File: src/rtl/output_unit_if.sv
// output_unit_if: request, flit and credit signals between the input units,
// one output port and its downstream link.
interface output_unit_if #(
   parameter int FLIT_W = 64,
   parameter int NIN    = 5
);
   logic [NIN-1:0]        req;
   logic [NIN*FLIT_W-1:0] flit_in;
   logic [NIN-1:0]        flit_vld;
   logic                  credit_in;
   logic [NIN-1:0]        vc_grant;
   logic [NIN-1:0]        st_ack;
   logic [FLIT_W-1:0]     out_flit;
   logic                  out_vld;
   logic [2:0]            credits;
   logic                  busy;
   logic                  err;
   modport master (
      output req, flit_in, flit_vld, credit_in,
      input  vc_grant, st_ack, out_flit, out_vld, credits, busy, err
   );
   modport slave (
      input  req, flit_in, flit_vld, credit_in,
      output vc_grant, st_ack, out_flit, out_vld, credits, busy, err
   );
endinterface

File: src/rtl/output_unit.sv
// output_unit: round-robin port arbiter with credit-gated, fixed-length burst
// forwarding onto a registered output link.
module output_unit #(
   parameter int FLIT_W = 64,
   parameter int NIN    = 5,
   parameter int DEPTH  = 4
) (
   input logic        clk,
   input logic        reset,
   output_unit_if.slave bus
);
   localparam int OW = (NIN > 1) ? $clog2(NIN) : 1;
   localparam logic [2:0] DEP = 3'(DEPTH);
   typedef enum logic [1:0] {IDLE, GRANT, WAIT_CR, XFER} state_t;
   state_t            r_state, w_next;
   logic [OW-1:0]     r_owner, r_last, w_pick, w_idx;
   logic [2:0]        r_beat, r_cr;
   logic [FLIT_W-1:0] r_flit;
   logic              r_vld, r_err;
   logic [NIN-1:0]    w_oh, w_grant, w_ack;
   logic              w_own_vld, w_accept, w_last_beat, w_err;
   assign w_oh        = NIN'(1) << r_owner;
   assign w_own_vld   = bus.flit_vld[r_owner];
   assign w_accept    = r_state == XFER && w_own_vld && r_cr != 3'd0;
   assign w_last_beat = w_accept && r_beat == DEP - 3'd1;
   // Owner valid outside a burst, sends without credit, and credit overflow.
   assign w_err = (w_own_vld && (r_state != XFER || r_cr == 3'd0)) ||
                  (bus.credit_in && !w_accept && r_cr == DEP);
   // Scan downward so the candidate nearest last_winner+1 is assigned last.
   always_comb begin
      w_pick = '0;
      w_idx  = '0;
      for (int k = NIN; k >= 1; k--) begin
         w_idx = OW'((int'(r_last) + k) % NIN);
         if (bus.req[w_idx]) w_pick = w_idx;
      end
   end
   always_ff @(posedge clk)
      r_state <= reset ? IDLE : w_next;
   always_comb begin
      w_next  = r_state;
      w_grant = '0;
      w_ack   = '0;
      case (r_state)
         IDLE:    w_next = |bus.req ? GRANT : IDLE;
         GRANT: begin
            w_grant = w_oh;
            w_next  = WAIT_CR;
         end
         WAIT_CR: begin
            w_ack  = (bus.req[r_owner] && r_cr == DEP) ? w_oh : '0;
            w_next = !bus.req[r_owner] ? IDLE : (r_cr == DEP) ? XFER : WAIT_CR;
         end
         XFER:    w_next = w_last_beat ? IDLE : XFER;
         default: w_next = IDLE;
      endcase
   end
   always_ff @(posedge clk) begin
      if (reset) begin
         r_owner <= '0;
         r_last  <= OW'(NIN - 1);
         r_beat  <= '0;
         r_cr    <= DEP;
         r_flit  <= '0;
         r_vld   <= 1'b0;
         r_err   <= 1'b0;
      end else begin
         if (r_state == IDLE && |bus.req) r_owner <= w_pick;
         r_beat <= |w_ack ? 3'd0 : w_accept ? r_beat + 3'd1 : r_beat;
         if (w_last_beat) r_last <= r_owner;
         if (w_accept) r_flit <= bus.flit_in[r_owner*FLIT_W +: FLIT_W];
         r_vld <= w_accept;
         r_cr  <= (w_accept && !bus.credit_in) ? r_cr - 3'd1 :
                  (bus.credit_in && !w_accept && r_cr != DEP) ? r_cr + 3'd1 : r_cr;
         if (w_err) r_err <= 1'b1;
      end
   end
   assign bus.vc_grant = w_grant;
   assign bus.st_ack   = w_ack;
   assign bus.out_flit = r_flit;
   assign bus.out_vld  = r_vld;
   assign bus.credits  = r_cr;
   assign bus.busy     = r_state != IDLE;
   assign bus.err      = r_err;
endmodule

File: src/flat_wrapper.sv
// flat-port wrapper written by rule: the top's interface ports become plain ports
module output_unit_flat 
#(
   parameter int FLIT_W = 64,
   parameter int NIN    = 5,
   parameter int DEPTH  = 4
)
  (clk, reset, bus_req, bus_flit_in, bus_flit_vld, bus_credit_in, bus_vc_grant, bus_st_ack, bus_out_flit, bus_out_vld, bus_credits, bus_busy, bus_err);
  output_unit_if #(.FLIT_W(FLIT_W), .NIN(NIN)) bus_i ();
  input logic clk;
  input logic reset;
  input wire logic [$bits(bus_i.req)-1:0] bus_req;
  input wire logic [$bits(bus_i.flit_in)-1:0] bus_flit_in;
  input wire logic [$bits(bus_i.flit_vld)-1:0] bus_flit_vld;
  input wire logic [$bits(bus_i.credit_in)-1:0] bus_credit_in;
  output wire logic [$bits(bus_i.vc_grant)-1:0] bus_vc_grant;
  output wire logic [$bits(bus_i.st_ack)-1:0] bus_st_ack;
  output wire logic [$bits(bus_i.out_flit)-1:0] bus_out_flit;
  output wire logic [$bits(bus_i.out_vld)-1:0] bus_out_vld;
  output wire logic [$bits(bus_i.credits)-1:0] bus_credits;
  output wire logic [$bits(bus_i.busy)-1:0] bus_busy;
  output wire logic [$bits(bus_i.err)-1:0] bus_err;
  assign bus_i.req = bus_req;
  assign bus_i.flit_in = bus_flit_in;
  assign bus_i.flit_vld = bus_flit_vld;
  assign bus_i.credit_in = bus_credit_in;
  assign bus_vc_grant = bus_i.vc_grant;
  assign bus_st_ack = bus_i.st_ack;
  assign bus_out_flit = bus_i.out_flit;
  assign bus_out_vld = bus_i.out_vld;
  assign bus_credits = bus_i.credits;
  assign bus_busy = bus_i.busy;
  assign bus_err = bus_i.err;
  output_unit #(.FLIT_W(FLIT_W), .NIN(NIN), .DEPTH(DEPTH)) u_core (.clk(clk), .reset(reset), .bus(bus_i));
endmodule
File: config.mk
export PLATFORM = asap7
export DESIGN_NAME = output_unit_flat
export DESIGN_NICKNAME = d
export VERILOG_FILES = /design/src/rtl/output_unit_if.sv /design/src/rtl/output_unit.sv /design/src/flat_wrapper.sv
export SDC_FILE = /design/constraint.sdc
export NUM_CORES = 1
export LEC_CHECK = 0
export BUFFER_PORTS_ARGS = -buffer_cell BUFx2_ASAP7_75t_R
export CAP_MARGIN = 20
export CORE_ASPECT_RATIO = 1.2
export CORE_MARGIN = 1
export CORE_UTILIZATION = 48
export CORNER = BC
export CTS_CLUSTER_SIZE = 40
export DETAILED_ROUTE_END_ITERATION = 7
export HOLD_SLACK_MARGIN = 10.0
export PLACE_DENSITY = 0.83
export SLEW_MARGIN = 40
export SYNTH_ARGS = -nofsm -noshare
export SYNTH_HDL_FRONTEND = slang
export SYNTH_SLANG_ARGS = --single-unit
File: constraint.sdc
# times in ps, capacitances in fF
create_clock -name clk -period 290 [get_ports clk]
set_clock_uncertainty 10 [all_clocks]
set_input_delay 58 -clock clk [delete_from_list [all_inputs] [get_ports clk]]
set_output_delay 58 -clock clk [all_outputs]
set_load 1 [all_outputs]
File: asap7_excerpts/config.mk
# Some lines of asap7/config.mk
# The design's config.mk overrides what is set with ?=.
export DONT_USE_CELLS          = *x1p*_ASAP7* *xp*_ASAP7*
export DONT_USE_CELLS          += SDF* ICG*
export PLACE_DENSITY ?= 0.60
export MIN_ROUTING_LAYER       ?= M2
export MIN_CLK_ROUTING_LAYER   ?= M4
export MAX_ROUTING_LAYER       ?= M7
File: asap7_excerpts/tech.lef
# Some lines of asap7/lef/asap7_tech_1x_201209.lef
LAYER M2
  TYPE ROUTING ;
  DIRECTION HORIZONTAL ;
  WIDTH 0.018 ;
  PITCH 0.045 0.036 ;
END M2
LAYER M3
  TYPE ROUTING ;
  DIRECTION VERTICAL ;
  PITCH 0.036 ;
  WIDTH 0.018 ;
END M3
LAYER M4
  TYPE ROUTING ;
  DIRECTION HORIZONTAL ;
  PITCH 0.048 ;
  WIDTH 0.024 ;
END M4
LAYER M5
  TYPE ROUTING ;
  DIRECTION VERTICAL ;
  PITCH 0.048 ;
  WIDTH 0.024 ;
END M5
LAYER M6
  TYPE ROUTING ;
  DIRECTION HORIZONTAL ;
  PITCH 0.064 ;
  WIDTH 0.032 ;
END M6
LAYER M7
  TYPE ROUTING ;
  DIRECTION VERTICAL ;
  PITCH 0.064 ;
  WIDTH 0.032 ;
  TYPE ROUTING ;
  DIRECTION VERTICAL ;
END M7
# Some lines of asap7/lef/asap7sc7p5t_28_R_1x_220121a.lef
SITE asap7sc7p5t
  CLASS CORE ;
  SIZE 0.054 BY 0.270 ;
END asap7sc7p5t
File: asap7_excerpts/setRC.tcl
# Some lines of asap7/setRC.tcl
# Resistance in kohm and capacitance in fF, per um of wire. Final timing uses extracted values instead.
set_layer_rc -layer M2 -resistance 4.62311E-02 -capacitance 1.84542E-01
set_layer_rc -layer M3 -resistance 3.63251E-02 -capacitance 1.53955E-01
set_layer_rc -layer M4 -resistance 2.03083E-02 -capacitance 1.89434E-01
set_layer_rc -layer M5 -resistance 1.93005E-02 -capacitance 1.71593E-01
set_layer_rc -layer M6 -resistance 1.18619E-02 -capacitance 1.76146E-01
set_layer_rc -layer M7 -resistance 1.25311E-02 -capacitance 1.47030E-01
set_wire_rc -signal -resistance 3.23151E-02 -capacitance 1.73323E-01
set_wire_rc -clock -resistance 5.13971E-02 -capacitance 1.44549E-01
File: asap7_excerpts/cells.lib
/* Excerpt of the cell library that the flow read, with its values unchanged. It holds, for a
   selection of cell families, the type with the most instances after synthesis of the first run. It
   also covers part of the worst setup path after layout of the first run. Some of that path's arcs
   have their delay table, in full. The other tables are samples, cut to their first index points.
   All files have the units and conditions of the first. Everything else is left out. */
/* asap7/lib/NLDM/asap7sc7p5t_AO_RVT_FF_nldm_211120.lib.gz */
library (asap7sc7p5t_AO_RVT_FF_nldm_211120) {
  delay_model : table_lookup;
  capacitive_load_unit (1,ff);
  leakage_power_unit : "1pW";
  time_unit : "1ps";
  voltage_unit : "1V";
  input_threshold_pct_fall : 50;
  input_threshold_pct_rise : 50;
  nom_temperature : 0;
  nom_voltage : 0.77;
  output_threshold_pct_fall : 50;
  output_threshold_pct_rise : 50;
  slew_lower_threshold_pct_fall : 10;
  slew_lower_threshold_pct_rise : 10;
  slew_upper_threshold_pct_fall : 90;
  slew_upper_threshold_pct_rise : 90;
  operating_conditions (PVT_0P77V_0C) {
    process : 1;
    temperature : 0;
    voltage : 0.77;
  }
  cell (AO21x1_ASAP7_75t_R) {
    area : 0.08748;
    leakage_power () {
      value : 82.0151;
    }
    pin (Y) {
      direction : output;
      function : "(A1 * A2) + (B)";
    }
    pin (A1) {
      direction : input;
      capacitance : 0.620008;
      rise_capacitance : 0.620008;
      fall_capacitance : 0.611597;
    }
    pin (A2) {
      direction : input;
      capacitance : 0.634173;
      rise_capacitance : 0.634173;
      fall_capacitance : 0.634001;
    }
    pin (B) {
      direction : input;
      capacitance : 0.634463;
      rise_capacitance : 0.626818;
      fall_capacitance : 0.634463;
    }
  }
}
/* asap7/lib/NLDM/asap7sc7p5t_INVBUF_RVT_FF_nldm_220122.lib.gz */
library (asap7sc7p5t_INVBUF_RVT_FF_nldm_211120) {
  lu_table_template (delay_template_7x7_x1) {
    variable_1 : input_net_transition;
    variable_2 : total_output_net_capacitance;
  }
  cell (BUFx3_ASAP7_75t_R) {
    area : 0.08748;
    pin (Y) {
      direction : output;
      function : "A";
      timing () {
        related_pin : "A";
        timing_sense : positive_unate;
        timing_type : combinational;
        cell_rise (delay_template_7x7_x1) {
          index_1 ("5, 10, 20, 40, 80, 160, 320");
          index_2 ("1.44, 2.88, 5.76, 11.52, 23.04, 46.08, 92.16");
          values ( \
            "11.5991, 13.2707, 16.1685, 21.4832, 31.7658, 52.1587, 92.8633", \
            "13.1278, 14.7776, 17.6644, 22.9715, 33.2555, 53.6453, 94.3518", \
            "15.8255, 17.495, 20.3944, 25.6585, 35.9459, 56.3511, 97.0527", \
            "19.397, 21.1285, 24.0605, 29.4169, 39.6587, 60.0748, 100.767", \
            "24.01, 25.8579, 28.8689, 34.2457, 44.549, 64.9698, 105.804", \
            "29.7434, 31.8028, 35.0564, 40.4207, 50.6544, 71.1613, 111.883", \
            "36.184, 38.5544, 42.1955, 48.0169, 58.3653, 78.6883, 119.356" \
          );
        }
      }
    }
    pin (A) {
      direction : input;
      capacitance : 0.693513;
      rise_capacitance : 0.693366;
      fall_capacitance : 0.693513;
    }
  }
}
/* asap7/lib/NLDM/asap7sc7p5t_SIMPLE_RVT_FF_nldm_211120.lib.gz */
library (asap7sc7p5t_SIMPLE_RVT_FF_nldm_250407) {
  power_lut_template (power_template_7x7) {
    variable_1 : input_transition_time;
    variable_2 : total_output_net_capacitance;
  }
  cell (AND2x2_ASAP7_75t_R) {
    area : 0.08748;
    cell_leakage_power : 91.3895;
    leakage_power () {
      value : 91.3895;
    }
    pin (Y) {
      direction : output;
      function : "(A * B)";
      internal_power () {
        related_pin : "B";
        rise_power (power_template_7x7) {
          index_1 ("5, 10, 20");
          index_2 ("1.44, 2.88, 5.76");
          values ( \
            "0.577474, 0.596758, 0.615319", \
            "0.568742, 0.585598, 0.606037", \
            "0.557753, 0.568179, 0.590072" \
          );
        }
      }
    }
    pin (A) {
      direction : input;
      capacitance : 0.565527;
      rise_capacitance : 0.565527;
      fall_capacitance : 0.554236;
    }
    pin (B) {
      direction : input;
      capacitance : 0.577011;
      rise_capacitance : 0.576139;
      fall_capacitance : 0.577011;
    }
  }
}
/* asap7/lib/NLDM/asap7sc7p5t_SEQ_RVT_FF_nldm_220123.lib */
library (asap7sc7p5t_SEQ_RVT_FF_nldm_220123) {
  lu_table_template (delay_template_7x7) {
    variable_1 : input_net_transition;
    variable_2 : total_output_net_capacitance;
  }
  power_lut_template (passive_power_template_7x1) {
    variable_1 : input_transition_time;
  }
  cell (DFFHQNx1_ASAP7_75t_R) {
    area : 0.2916;
    leakage_power () {
      value : 150.698;
    }
    pin (QN) {
      direction : output;
      function : "IQN";
    }
    pin (CLK) {
      direction : input;
      capacitance : 0.52201;
      rise_capacitance : 0.517449;
      fall_capacitance : 0.52201;
      internal_power () {
        when : "(!D * !QN)";
        fall_power (passive_power_template_7x1) {
          index_1 ("5, 10");
          values ( \
            "0.729938, 0.724046" \
          );
        }
      }
    }
    pin (D) {
      direction : input;
      capacitance : 0.62135;
      rise_capacitance : 0.62135;
      fall_capacitance : 0.619256;
    }
    ff (IQN,IQNN) {
      clocked_on : "CLK";
      next_state : "!D";
    }
  }
  cell (DFFHQNx2_ASAP7_75t_R) {
    area : 0.30618;
    pin (QN) {
      direction : output;
      function : "IQN";
      timing () {
        related_pin : "CLK";
        timing_sense : non_unate;
        timing_type : rising_edge;
        cell_fall (delay_template_7x7) {
          index_1 ("5, 10, 20, 40, 80, 160, 320");
          index_2 ("1.44, 2.88, 5.76, 11.52, 23.04, 46.08, 92.16");
          values ( \
            "39.9083, 43.9944, 50.5164, 60.307, 76.102, 104.324, 158.391", \
            "41.4538, 45.5373, 52.0612, 61.8517, 77.669, 105.848, 159.919", \
            "44.188, 48.2708, 54.794, 64.5851, 80.403, 108.583, 162.654", \
            "48.1432, 52.2227, 58.7419, 68.5314, 84.3531, 112.534, 166.609", \
            "53.3144, 57.3981, 63.9267, 73.7042, 89.5405, 117.754, 171.809", \
            "59.9845, 64.0592, 70.5744, 80.354, 96.1821, 124.364, 178.501", \
            "68.22, 72.2877, 78.7983, 88.5969, 104.403, 132.608, 186.727" \
          );
        }
      }
    }
    pin (CLK) {
      direction : input;
      capacitance : 0.521959;
      rise_capacitance : 0.517415;
      fall_capacitance : 0.521959;
    }
    pin (D) {
      direction : input;
      capacitance : 0.621553;
      rise_capacitance : 0.621553;
      fall_capacitance : 0.619432;
    }
    ff (IQN,IQNN) {
      clocked_on : "CLK";
      next_state : "!D";
    }
  }
}
---- Word-level counts from Yosys, hierarchy flattened ----
Index checks and enable logic that the tools add are counted.
word-level totals
  flip-flop bits (word level) ............. 80
operators by class
  order comparisons ....................... 6
  shifts and indexed selects .............. 2
  add/subtract/negate cells ............... 8
  reduce and logical (&&, ||, !) cells .... 21
  mux-type cells .......................... 29
  equal/unequal tests ..................... 7
  div/mod/pow operators ................... 5
operators by type and width
  operator                                                                      count
  320-bit by 10-bit variable part select with 64-bit output                     1
  32-bit by 4-bit modulo with 32-bit output, second input constant              5
  3-bit by 4-bit less-than comparator with 1-bit output, second input constant  6
  1-bit binary-select mux with 3-bit select                                     7
  3-bit two-way mux                                                             7
  5-bit two-way mux                                                             3
  1-bit logical AND                                                             10
  1-bit two-way mux                                                             9
  3-bit by 2-bit adder with 4-bit output, second input constant                 2
  3-bit by 3-bit adder with 4-bit output, second input constant                 2
  2-bit one-hot mux with 4 select lines                                         1
  3-bit by 1-bit adder with 3-bit output, second input constant                 2
  6-bit OR reduction                                                            1
  5-bit OR reduction                                                            1
  1-bit by 3-bit left shift with 5-bit output, first input constant             1
  3-bit by 1-bit adder with 4-bit output, second input constant                 1
  2-bit equality test, second input constant                                    2
  2-bit two-way mux                                                             2
  2-bit nonzero test                                                            2
  3-bit by 2-bit equality test with 1-bit output, second input constant         1
  3-bit equality test, second input constant                                    1
  3-bit logical NOT                                                             1
  3-bit inequality test, second input constant                                  1
  3-bit nonzero test                                                            1
  other kinds (6)                                                               8

---- Longest topological paths before layout ----
Gate-level depths: netlist of the first run.
  depth after elaboration ................. 9
  gate-level depth with buffers ........... 9
  gate-level depth less buffers ........... 7

---- Least setup slack after synthesis of the first run ----
OpenSTA, ideal clock, no wires.
  path kind ............................... input port to output port
  start point ............................. input port bus_req[1]
  end point ............................... output port bus_st_ack[0]
  stages on the path ...................... 7
  data required time ...................... 222.0 ps
  arrival ................................. 197.4 ps
  slack ................................... 24.6 ps
  path through ............................ BUFx2 NAND2x1 OA211x2 OR3x1 AOI21x1 AND3x1 AND4x1
on the way
  word-level cells in the longest chain between the ends .. 5
ends and longest elaborated chain
  item                                       line                text
  from (decl)                                flat_wrapper.sv:12  input wire logic [$bits(bus_i.req)-1:0] bus_req;
  1-bit binary-select mux with 3-bit select  output_unit.sv:51   w_ack = (bus.req[r_owner] && r_cr == DEP) ? w_oh : '0;
  1-bit two-way mux (implied by the code)    output_unit.sv:51
  1-bit logical AND                          output_unit.sv:51
  5-bit two-way mux                          output_unit.sv:51
  5-bit two-way mux                          output_unit.sv:44   case (r_state)
  to (decl)                                  flat_wrapper.sv:17  output wire logic [$bits(bus_i.st_ack)-1:0] bus_st_ack;
Every way passes these cells. The select of a mux whose other input is x is not followed.

---- Worst setup path in the final report of the first run ----
  start point ............................. register u_core.r_owner[1]
  end point ............................... output port bus_st_ack[2]
on the way
  word-level cells in the longest chain between the ends .. 5
  elaborated cells on any way between the ends .. 6
  classes of those cells .................. shift: 1; mux: 4; reduce/logical: 1
ends and longest elaborated chain
  item                                       line               text
  from (decl)                                output_unit.sv:16  logic [OW-1:0] r_owner, r_last, w_pick, w_idx;
  from (signal assigned)                     output_unit.sv:68  if (r_state == IDLE && |bus.req) r_owner <= w_pick;
  1-bit binary-select mux with 3-bit select  output_unit.sv:51
  1-bit two-way mux (implied by the code)    output_unit.sv:51
  1-bit logical AND                          output_unit.sv:51
  5-bit two-way mux *                        output_unit.sv:51
  5-bit two-way mux *                        output_unit.sv:44
Every way passes the cells marked *; elsewhere a longest branch is shown, timed or not. The select of a mux whose other input is x is not followed.

---- The excerpt's cells in the synthesized netlist of the first run ----
cells by type
  library cell      count  area (um^2)
  AND2x2            209    18.283
  AO21x1            206    18.021
  DFFHQNx1          80     23.328
  BUFx3             8      0.700
  other types (37)  428    42.020
  total             931    102.352

---- Cell delays on the worst setup path of the routed design of the first run ----
Loads are pin plus wire capacitance. Wire resistance can move a delay away from a plain table lookup.
start of the path
  path kind ............................... flip-flop to output port
  launch clock arrival .................... 46.9 ps
arcs
  library cell  arc        edge in and out  input wire delay (ps)  slew at the input (ps)  fanout  load capacitance (fF)  cell delay (ps)  arrival at the output (ps)
  DFFHQNx2      CLK to QN  rise to fall     0.0                    17.7                    6       6.03                   54.4             101.3
  BUFx3         A to Y     fall to fall     0.2                    29.9                    6       5.85                   23.3             124.8
  INVx3         A to Y     fall to rise     1.0                    14.4                    6       6.30                   11.7             137.5
  BUFx10        A to Y     rise to rise     0.4                    16.1                    84      63.92                  25.9             163.7
  AND4x1        B to Y     rise to rise     24.1                   87.0                    1       0.81                   31.9             219.8
  BUFx3         A to Y     rise to rise     0.1                    12.1                    1       1.20                   13.4             233.2
end of the path
  arrival ................................. 233.3 ps
  data required time ...................... 222.0 ps
  slack ................................... -11.3 ps

==> run summary, run 1 <==
Wire segments on M3 add up to 1390 um in the final route. For the via count of the first global-routing pass, the log shows 9637. The largest individual stage delay along the critical path comes from the cell DFFHQNx2. For the pin with the worst max-slew slack, the measured transition is 131 ps. The overall routing resource usage is 13.5%, and the boundary pin count is 413. After detailed routing, the total wire length is 3240 um. STA classifies the critical path startpoint as a flop. The run gives 64.6% as the utilization of the core after routing. Routed signal wires occupy layers up through M5. Area share of and/or/nand/nor cells after synthesis: 24.5%. After synthesis the netlist holds a flip-flop and latch count of 80. In this run the remaining antenna-violating nets after routing total 0.

The sum of buffers and inverters on the critical path came out at 4. After synthesis, the share of flip-flops with an asynchronous set or reset is 0%. The clock latency of the later-clocked register in the worst-skew pair is 48 ps.

Global routing finished with a remaining overflow of 0. The combinational family with the most area after synthesis is compound AO/OA/AOI/OAI gates. The main flop type after synthesis was DFFHQNx1.

The clock period minus final worst setup slack works out to 301 ps. After detailed routing, the M4 layer carries 505 um of wire. The largest total area in the synthesized netlist belongs to DFFHQNx1.

Sequential share of the synthesized area: 22.8%. For the worst endpoint required time, the log shows 222 ps. For flop-to-flop paths, the worst setup slack is 7 ps. Setup repair after global routing could not meet its margin everywhere. The tools report the total number of H-tree levels as 3. Setup violations remaining at the end of the flow were counted as 7. The layout cell share with drive strength beyond 1 was 60.0%; the number of search-and-repair iterations in the first detailed-routing pass was 5.

For the wire length of the first global-routing pass, the log shows 4780 um. The buffer levels on the longest clock path is 2, and the area growth from synthesis to final layout is 31.4%. Summing the areas of all compound-gate instances in the mapped netlist gives 40.2% of the synthesized area.

The synthesized netlist devotes 0.128% of its cell area to adder and majority cells. Along the worst hold path, the cell count comes to 3. The logs give 102 um^2 for the post-synthesis cell area and 1264 for the post-synth net total. The tree is rooted in a BUFx4. In this run the tightest slew margin relative to its limit is 58.9%. Kind of capture point of the worst setup path: a primary output.

On the worst path, the slowest cell contributes a delay of 54 ps. For the tightest hold margin, the log shows 23.4 ps. TritonCTS built the clock tree.

The distinct cell type count after synthesis is 41. In the synthesized netlist, the number of instances is 931. TritonCTS created 9 clock buffers. For this configuration, the core starts out at a cell density of 49.2%. The die is 18.0 um tall. In the post-synthesis netlist, the biggest area contributors are DFFHQNx1 (23%), AND2x2 (18%), AO21x1 (18%). The signal on the critical path passes through BUFx3 -> INVx3 -> BUFx10 -> AND4x1 -> BUFx3. The maximum fanout along the worst path is 84, and the number of hold violations in the final report is 0.

The xor-xnor portion of the synthesized cell area is 1.30%. In this run the power density over the cells is 12300 nW/um^2. The run gives 233 ps as the worst path arrival time. The tools report the count of yosys warnings during synthesis as 1. The largest net degree at the start of global routing is 85.

Grouping stages by cell kind, the critical path spends the most delay in buffers and inverters. The setup path with the least slack is of type reg -> out. The starting DRC count in detailed routing was 372; the final HPWL from detailed placement was 2540 um. For the clock sink total, the log shows 80. The run finished, with violations left.

Static timing analysis puts the maximum clock frequency at 3320 MHz. The number of antenna diodes was 0. The overall power of the completed layout is 1660 uW, and the maximum vdd drop is 3.70 mV. After synthesis, the mean cell area works out to 0.110 um^2. Summed over its instances, the top area cell type makes up 22.8% of the synthesized netlist area. Summed over all failing endpoints, the final setup total negative slack is -60.2 ps. The start point of the worst min-delay path was reset. The final weighted congestion of routability-driven global placement is 0.607, and the number of cells on the worst reg-to-reg path is 10. Max-cap violations in this run came to 0.

The detailed router placed 10.4k vias in this run. The final reports fail on setup timing. After detailed routing, the average wire length per cell comes to 2.29 um. After detailed routing, the number of vias per cell comes to 7.37. For the area of the core, the log shows 208 um^2. The worst register-to-register path ends at u_core.bus.out_flit[18]. For hold timing, the worst endpoint is u_core.r_state[0]. The cell repeated most along the worst path is BUFx3.

Dividing the final minimum period by the clock period gives 104%. Port buffering added 412 buffers. The tools report the number of remaining DRC errors as 0. For this run, the post-layout net count is 1627.

The tools report the number of pins exceeding their max-slew limit in the final report as 0. The register clock-pin slew on the reported worst setup and hold paths was 20 ps; the worst-case setup margin in the final layout was -11.3 ps. The area enclosed by the die boundary came out at 276 um^2.

The floorplan has 58 rows. The tightest min-delay check is of the in -> reg type. In this run the horizontal extent of the chip is 15.3 um. The detailed router put a total of 997 um of wire on M2.

In this run the critical register-to-register path is launched from u_core.r_owner[0]. The leakage power total came out at 0.0920 uW.
[worst min-delay path: stages]
cell     delay, ps
BUFx2           10
BUFx2           19
AOI21x1          8
[cell families (layout without fill, tap and decap cells)]
group / Yosys count / after routing
compound gates: 381 / 381
xor+xnor: 8 / 8
fa+ha+maj: 1 / 1
buf+inv: 179 / 545
flops: 80 / 80
simple gates: 282 / 282
[per-stage QoR]
step	cells	instance area [um^2]	setup slack [ps]
floorplan	931	102	24.6
detailed placement	1392	131	11.5
CTS	1411	134	-11.1
global route	1413	134	-17.8
finish	1413	134	-11.3
global placement	1392	131	14.4
[timing repair]
| item | 4_1_cts | 5_1_grt |
|---|---|---|
| endpoints found under the hold margin | 0 | 1 |
| pin swaps | 5 | 2 |
| endpoints found under the setup margin | 9 | 9 |
| setup buffers | 5 | 1 |
| hold buffers | 0 | 1 |
| gates resized for setup | 9 | 4 |
[synth_stat cells, types with 8 or more instances]
library cell / number
INVx1: 80
DFFHQNx1: 80
AO21x1: 206
OA21x2: 9
AND3x1: 16
OA211x2: 71
AO221x1: 69
BUFx3: 8
NAND2x1: 18
OR3x1: 13
AND2x2: 209
NOR2x1: 8
BUFx2: 77
[routing by layer]
layer | track usage, % | vias to the layer above
M4 | 5.40 | 306
M3 | 24.9 | 1001
M2 | 28.8 | 5095
M6 | 0 | 0
M5 | 7.92 | 0
M1 | - | 4009
M7 | 0 | -
[cells in the final DEF (no fill, tap or decap), types with 8 or more instances in the layout]
| cell | n |
|---|---|
| BUFx3 | 29 |
| AND2x2 | 209 |
| BUFx2 | 409 |
| DFFHQNx1 | 78 |
| NAND2x1 | 18 |
| OR3x1 | 13 |
| AO221x1 | 69 |
| NOR2x1 | 8 |
| AND3x1 | 15 |
| AO21x1 | 206 |
| OA21x2 | 9 |
| OA211x2 | 71 |
| BUFx4 | 9 |
| INVx1 | 80 |
[cell type report]
type                       count  area, um^2
tap                          116        3.38
inverter                      85        3.85
sequential                    80        23.4
clock buffer                  13        2.26
clock inverter                 1       0.321
timing repair buffer         446        33.5
fill                        1232        73.5
multi-input combinational    672        67.8
[report_power, final]
part           internal (uW)  switching, uW  leakage (uW)  total (uW)
Combinational            472            337        0.0767         808
Sequential               462           18.1        0.0131         480
Clock                    215            152       0.00215         367
[sequential cells by signal (all words and copies together) (netlist names)]
name,flops
u_core.bus.out_vld,1
u_core.r_owner,3
u_core.bus.credits,3
u_core.r_beat,3
u_core.r_last,3
u_core.bus.out_flit,64
u_core.r_state,2
u_core.bus.err,1
[worst max-delay path by stage]
| stage | from | to | cells past startpoint |
|---|---|---|---|
| final | u_core.r_owner[1] | bus_st_ack[2] | 5 |
| after global routing | u_core.r_owner[0] | bus_st_ack[0] | 7 |
| after CTS | u_core.r_owner[1] | bus_st_ack[0] | 7 |
| after detailed placement | bus_req[1] | bus_st_ack[0] | 8 |
| after global placement | bus_req[1] | bus_st_ack[1] | 8 |
| after floorplan | bus_req[1] | bus_st_ack[0] | 7 |
Power figures use the tool's default switching activity.
==> inputs of run 2 (changes only) <==
--- a/config.mk
+++ b/config.mk
@@ -7,14 +7,16 @@
 export LEC_CHECK = 0
 export BUFFER_PORTS_ARGS = -buffer_cell BUFx2_ASAP7_75t_R
 export CAP_MARGIN = 20
+export CELL_PAD_IN_SITES_DETAIL_PLACEMENT = 0
+export CELL_PAD_IN_SITES_GLOBAL_PLACEMENT = 1
 export CORE_ASPECT_RATIO = 1.2
 export CORE_MARGIN = 1
-export CORE_UTILIZATION = 48
+export CORE_UTILIZATION = 37
 export CORNER = BC
 export CTS_CLUSTER_SIZE = 40
 export DETAILED_ROUTE_END_ITERATION = 7
 export HOLD_SLACK_MARGIN = 10.0
-export PLACE_DENSITY = 0.83
+export PLACE_DENSITY_LB_ADDON = 0.1
 export SLEW_MARGIN = 40
 export SYNTH_ARGS = -nofsm -noshare
 export SYNTH_HDL_FRONTEND = slang
==> constraint.sdc (replaced) <==
# times in ps, capacitances in fF
create_clock -name clk -period 380 [get_ports clk]
set_clock_uncertainty 10 [all_clocks]
set_input_delay 76 -clock clk [delete_from_list [all_inputs] [get_ports clk]]
set_output_delay 76 -clock clk [all_outputs]
set_load 1 [all_outputs]
==> run summary, run 2 (synthesis results as in run 1) <==
The run finished with clean final reports. The number of cells on the worst reg-to-reg path was 7 (was 10). The number of buffers inserted by hold repair at cts was 0 (unchanged); the utilization of the core after routing was 48.8% (was 64.6%). The tools report the worst path arrival time as 261 ps (was 233 ps). The M4 track demand over resource is 4.78% (was 5.40%), and the starting density of the core is 37.4% (was 49.2%). The tools report the startpoint kind of the worst setup timing path as a flop (unchanged). Slowest cell on the critical path: DFFHQNx2 (unchanged).

The detailed-route vias per instance is 7.09 (was 7.37), and the worst endpoint required time is 294 ps (was 222 ps). The final-report setup violation count is 0 (was 7). Clock sink total: 80 (unchanged). The register clock-pin slew on the reported worst setup and hold paths was 20 ps (about the same). The number of remaining DRC errors is 0 (unchanged), and the maximum achievable frequency is 2880 MHz. For the net count of the finished layout, the log shows 1612 (was 1627). For the post-cts resize count, the log shows 0 (was 9). The number of setup buffers added after CTS is 0 (was 5), and the standard-cell row count is 67 (was 58).

The post-route clock period utilization is 91.2%, and the wire length of the first global-routing pass is 5100 um (was 4780 um). For the final HPWL from detailed placement, the log shows 2610 um (was 2540 um). The overall routing resource usage was 11.6% (was 13.5%). Setup repair after global routing left no endpoint under its margin. For the via count of the routed design, the log shows 10.1k (was 10.4k). The most common library cell in the layout ignoring fill and taps is BUFx2 (unchanged). The layout cell share with drive strength beyond 1 is 59.5% (was 60.0%), and the maximum vdd drop is 2.23 mV (was 3.70 mV). The layer with the highest usage after global routing is M2 (unchanged).

The tools report the boundary pin count as 413 (unchanged). The cell depth of the worst min-delay path works out to 1 (was 3). TritonCTS built the clock tree. Beginning of the critical path: u_core.r_owner[1] (unchanged). The width of the chip was 17.2 um (was 15.3 um); the M3 track demand over resource was 20.6% (was 24.9%). The cell count after placement is 1401 (was 1392). The run gives 87 (was 85) as the largest net degree at the start of global routing. The via count of the first global-routing pass was 9516 (was 9637). The maximum fanout along the worst path is 12 (was 84).

The areal power density over the cells works out to 9320 nW/um^2 (was 12300 nW/um^2). Critical path start-end classification: reg -> out (unchanged). The starting DRC count in detailed routing is 247 (was 372). The count of maximum capacitance violations came out at 0 (unchanged). Leading cell types in the layout, fill and taps excluded: BUFx2 (412), AND2x2 (209), AO21x1 (206) (was BUFx2 (409), AND2x2 (209), AO21x1 (206)).

The clock period minus final worst setup slack is 347 ps. The number of buffers added on ports is 412 (unchanged). Cell-by-cell listing of the critical path: NAND2x1 -> OA211x2 -> OR3x1 -> AOI21x1 -> AND3x1 -> AND4x1 -> BUFx2 (was BUFx3 -> INVx3 -> BUFx10 -> AND4x1 -> BUFx3). The residual antenna-violating net count after detailed routing came out at 0 (unchanged). The final non-filler cell total was 1418 (was 1413). The tools report the kind of capture point of the worst setup path as a primary output (unchanged).

The area enclosed by the die boundary was 347 um^2 (was 276 um^2); the die outline height was 20.2 um (was 18.0 um). The area growth from synthesis to final layout is 30.4% (was 31.4%). The area of the core was 274 um^2 (was 208 um^2).

The delay of the slowest cell on the worst path came out at 65 ps (was 54 ps). The run gives 0 (unchanged) as the number of pins exceeding their max-slew limit in the final report. The run gives 0.574 (was 0.607) as the final weighted congestion of routability-driven global placement. The post-detailed-route wirelength per cell was 2.41 um (was 2.29 um); the slew at the pin closest to its max-slew limit was 146 ps (was 131 ps). Startpoint of the worst register-to-register path: u_core.r_owner[1] (was u_core.r_owner[0]). The clock latency of the later-clocked register in the worst-skew pair was 49 ps (was 48 ps).

The number of antenna diodes is 0 (unchanged). The M2 global-route usage was 24.1% (was 28.8%). Start point of the worst min-delay path: u_core.bus.err (was reset). The number of search-and-repair iterations in the first detailed-routing pass is 4 (was 5). The overall overflow remaining after global route is 0 (unchanged).

Number of hold violations in the final report: 0 (unchanged). The accumulated negative setup slack is 0 ps (was -60.2 ps). The run gives 54.4% (was 58.9%) as the worst slew slack as a fraction of its limit. The total number of H-tree levels is 3 (unchanged). The run gives 9 (unchanged) as the number of buffers created by CTS. The flip-flop count of the largest register, all copies and words added was 64 (unchanged); the buffer levels on the longest clock path was 2 (unchanged).

Sum of routed wire length over all layers: 3420 um (was 3240 um). The tools report the leakage power total as 0.0901 uW (was 0.0920 uW). The tools report the library cell used as clock root buffer as BUFx4 (unchanged). Path category of the worst min-delay check: reg -> reg (was in -> reg).
-- run 2: cell count changes in the layout (fill, tap and decap cells not counted) --
cell,change
AND3x4,-1
BUFx4f,-3
BUFx24,-1
AND3x1,+1
BUFx6f,-1
BUFx10,-1
BUFx2,+3
INVx6,+3
BUFx16f,+1
BUFx3,-14
-- run 2: where the power goes --
group	total, uW	switching, uW	internal (uW)
Combinational	607	251	356
Sequential	367	15.4	352
Clock	270	133	137
-- run 2: critical path, delay by kind of cell (launching register included) --
| kind | cells | cell delay [ps] |
|---|---|---|
| and+or+nand+nor | 4 | 93 |
| AOI/OAI and AO/OA | 2 | 36 |
| DFF | 1 | 65 |
| buffers and inverters | 1 | 15 |
-- run 2: worst paths after layout --
path                              to  slack, ps
max                    bus_st_ack[3]         33
min                   u_core.bus.err         27
max reg2reg  u_core.bus.out_flit[53]         98
min reg2reg           u_core.bus.err         27
-- run 2: layout make-up --
type / count / area, um^2
fillers: 1621 / 140
clock buffers: 12 / 1.82
multi-input cells: 672 / 67.7
flip-flops and latches: 80 / 23.4
well taps: 134 / 3.91
inverters: 85 / 3.85
clock inverters: 4 / 0.671
repair buffers: 431 / 32.1
-- run 2: metrics by stage --
stage	hold WS [ps]	area (um^2)	worst slack, ps	total power, uW
final	26.6	133	33.3	1240
after CTS	26.7	133	32.7	1250
after floorplan	25.3	102	78.6	862
after global placement	26.1	131	56.9	984
after global routing	27.2	133	24.7	1290
after detailed placement	26.6	131	54.9	984
-- run 2: metal layers --
layer  vias to the layer above  wire length (um)
M4                         273               377
M1                        3979                 -
M7                           -                 0
M2                        5094              1220
M5                           0               386
M3                         714              1440
M6                           0                 0
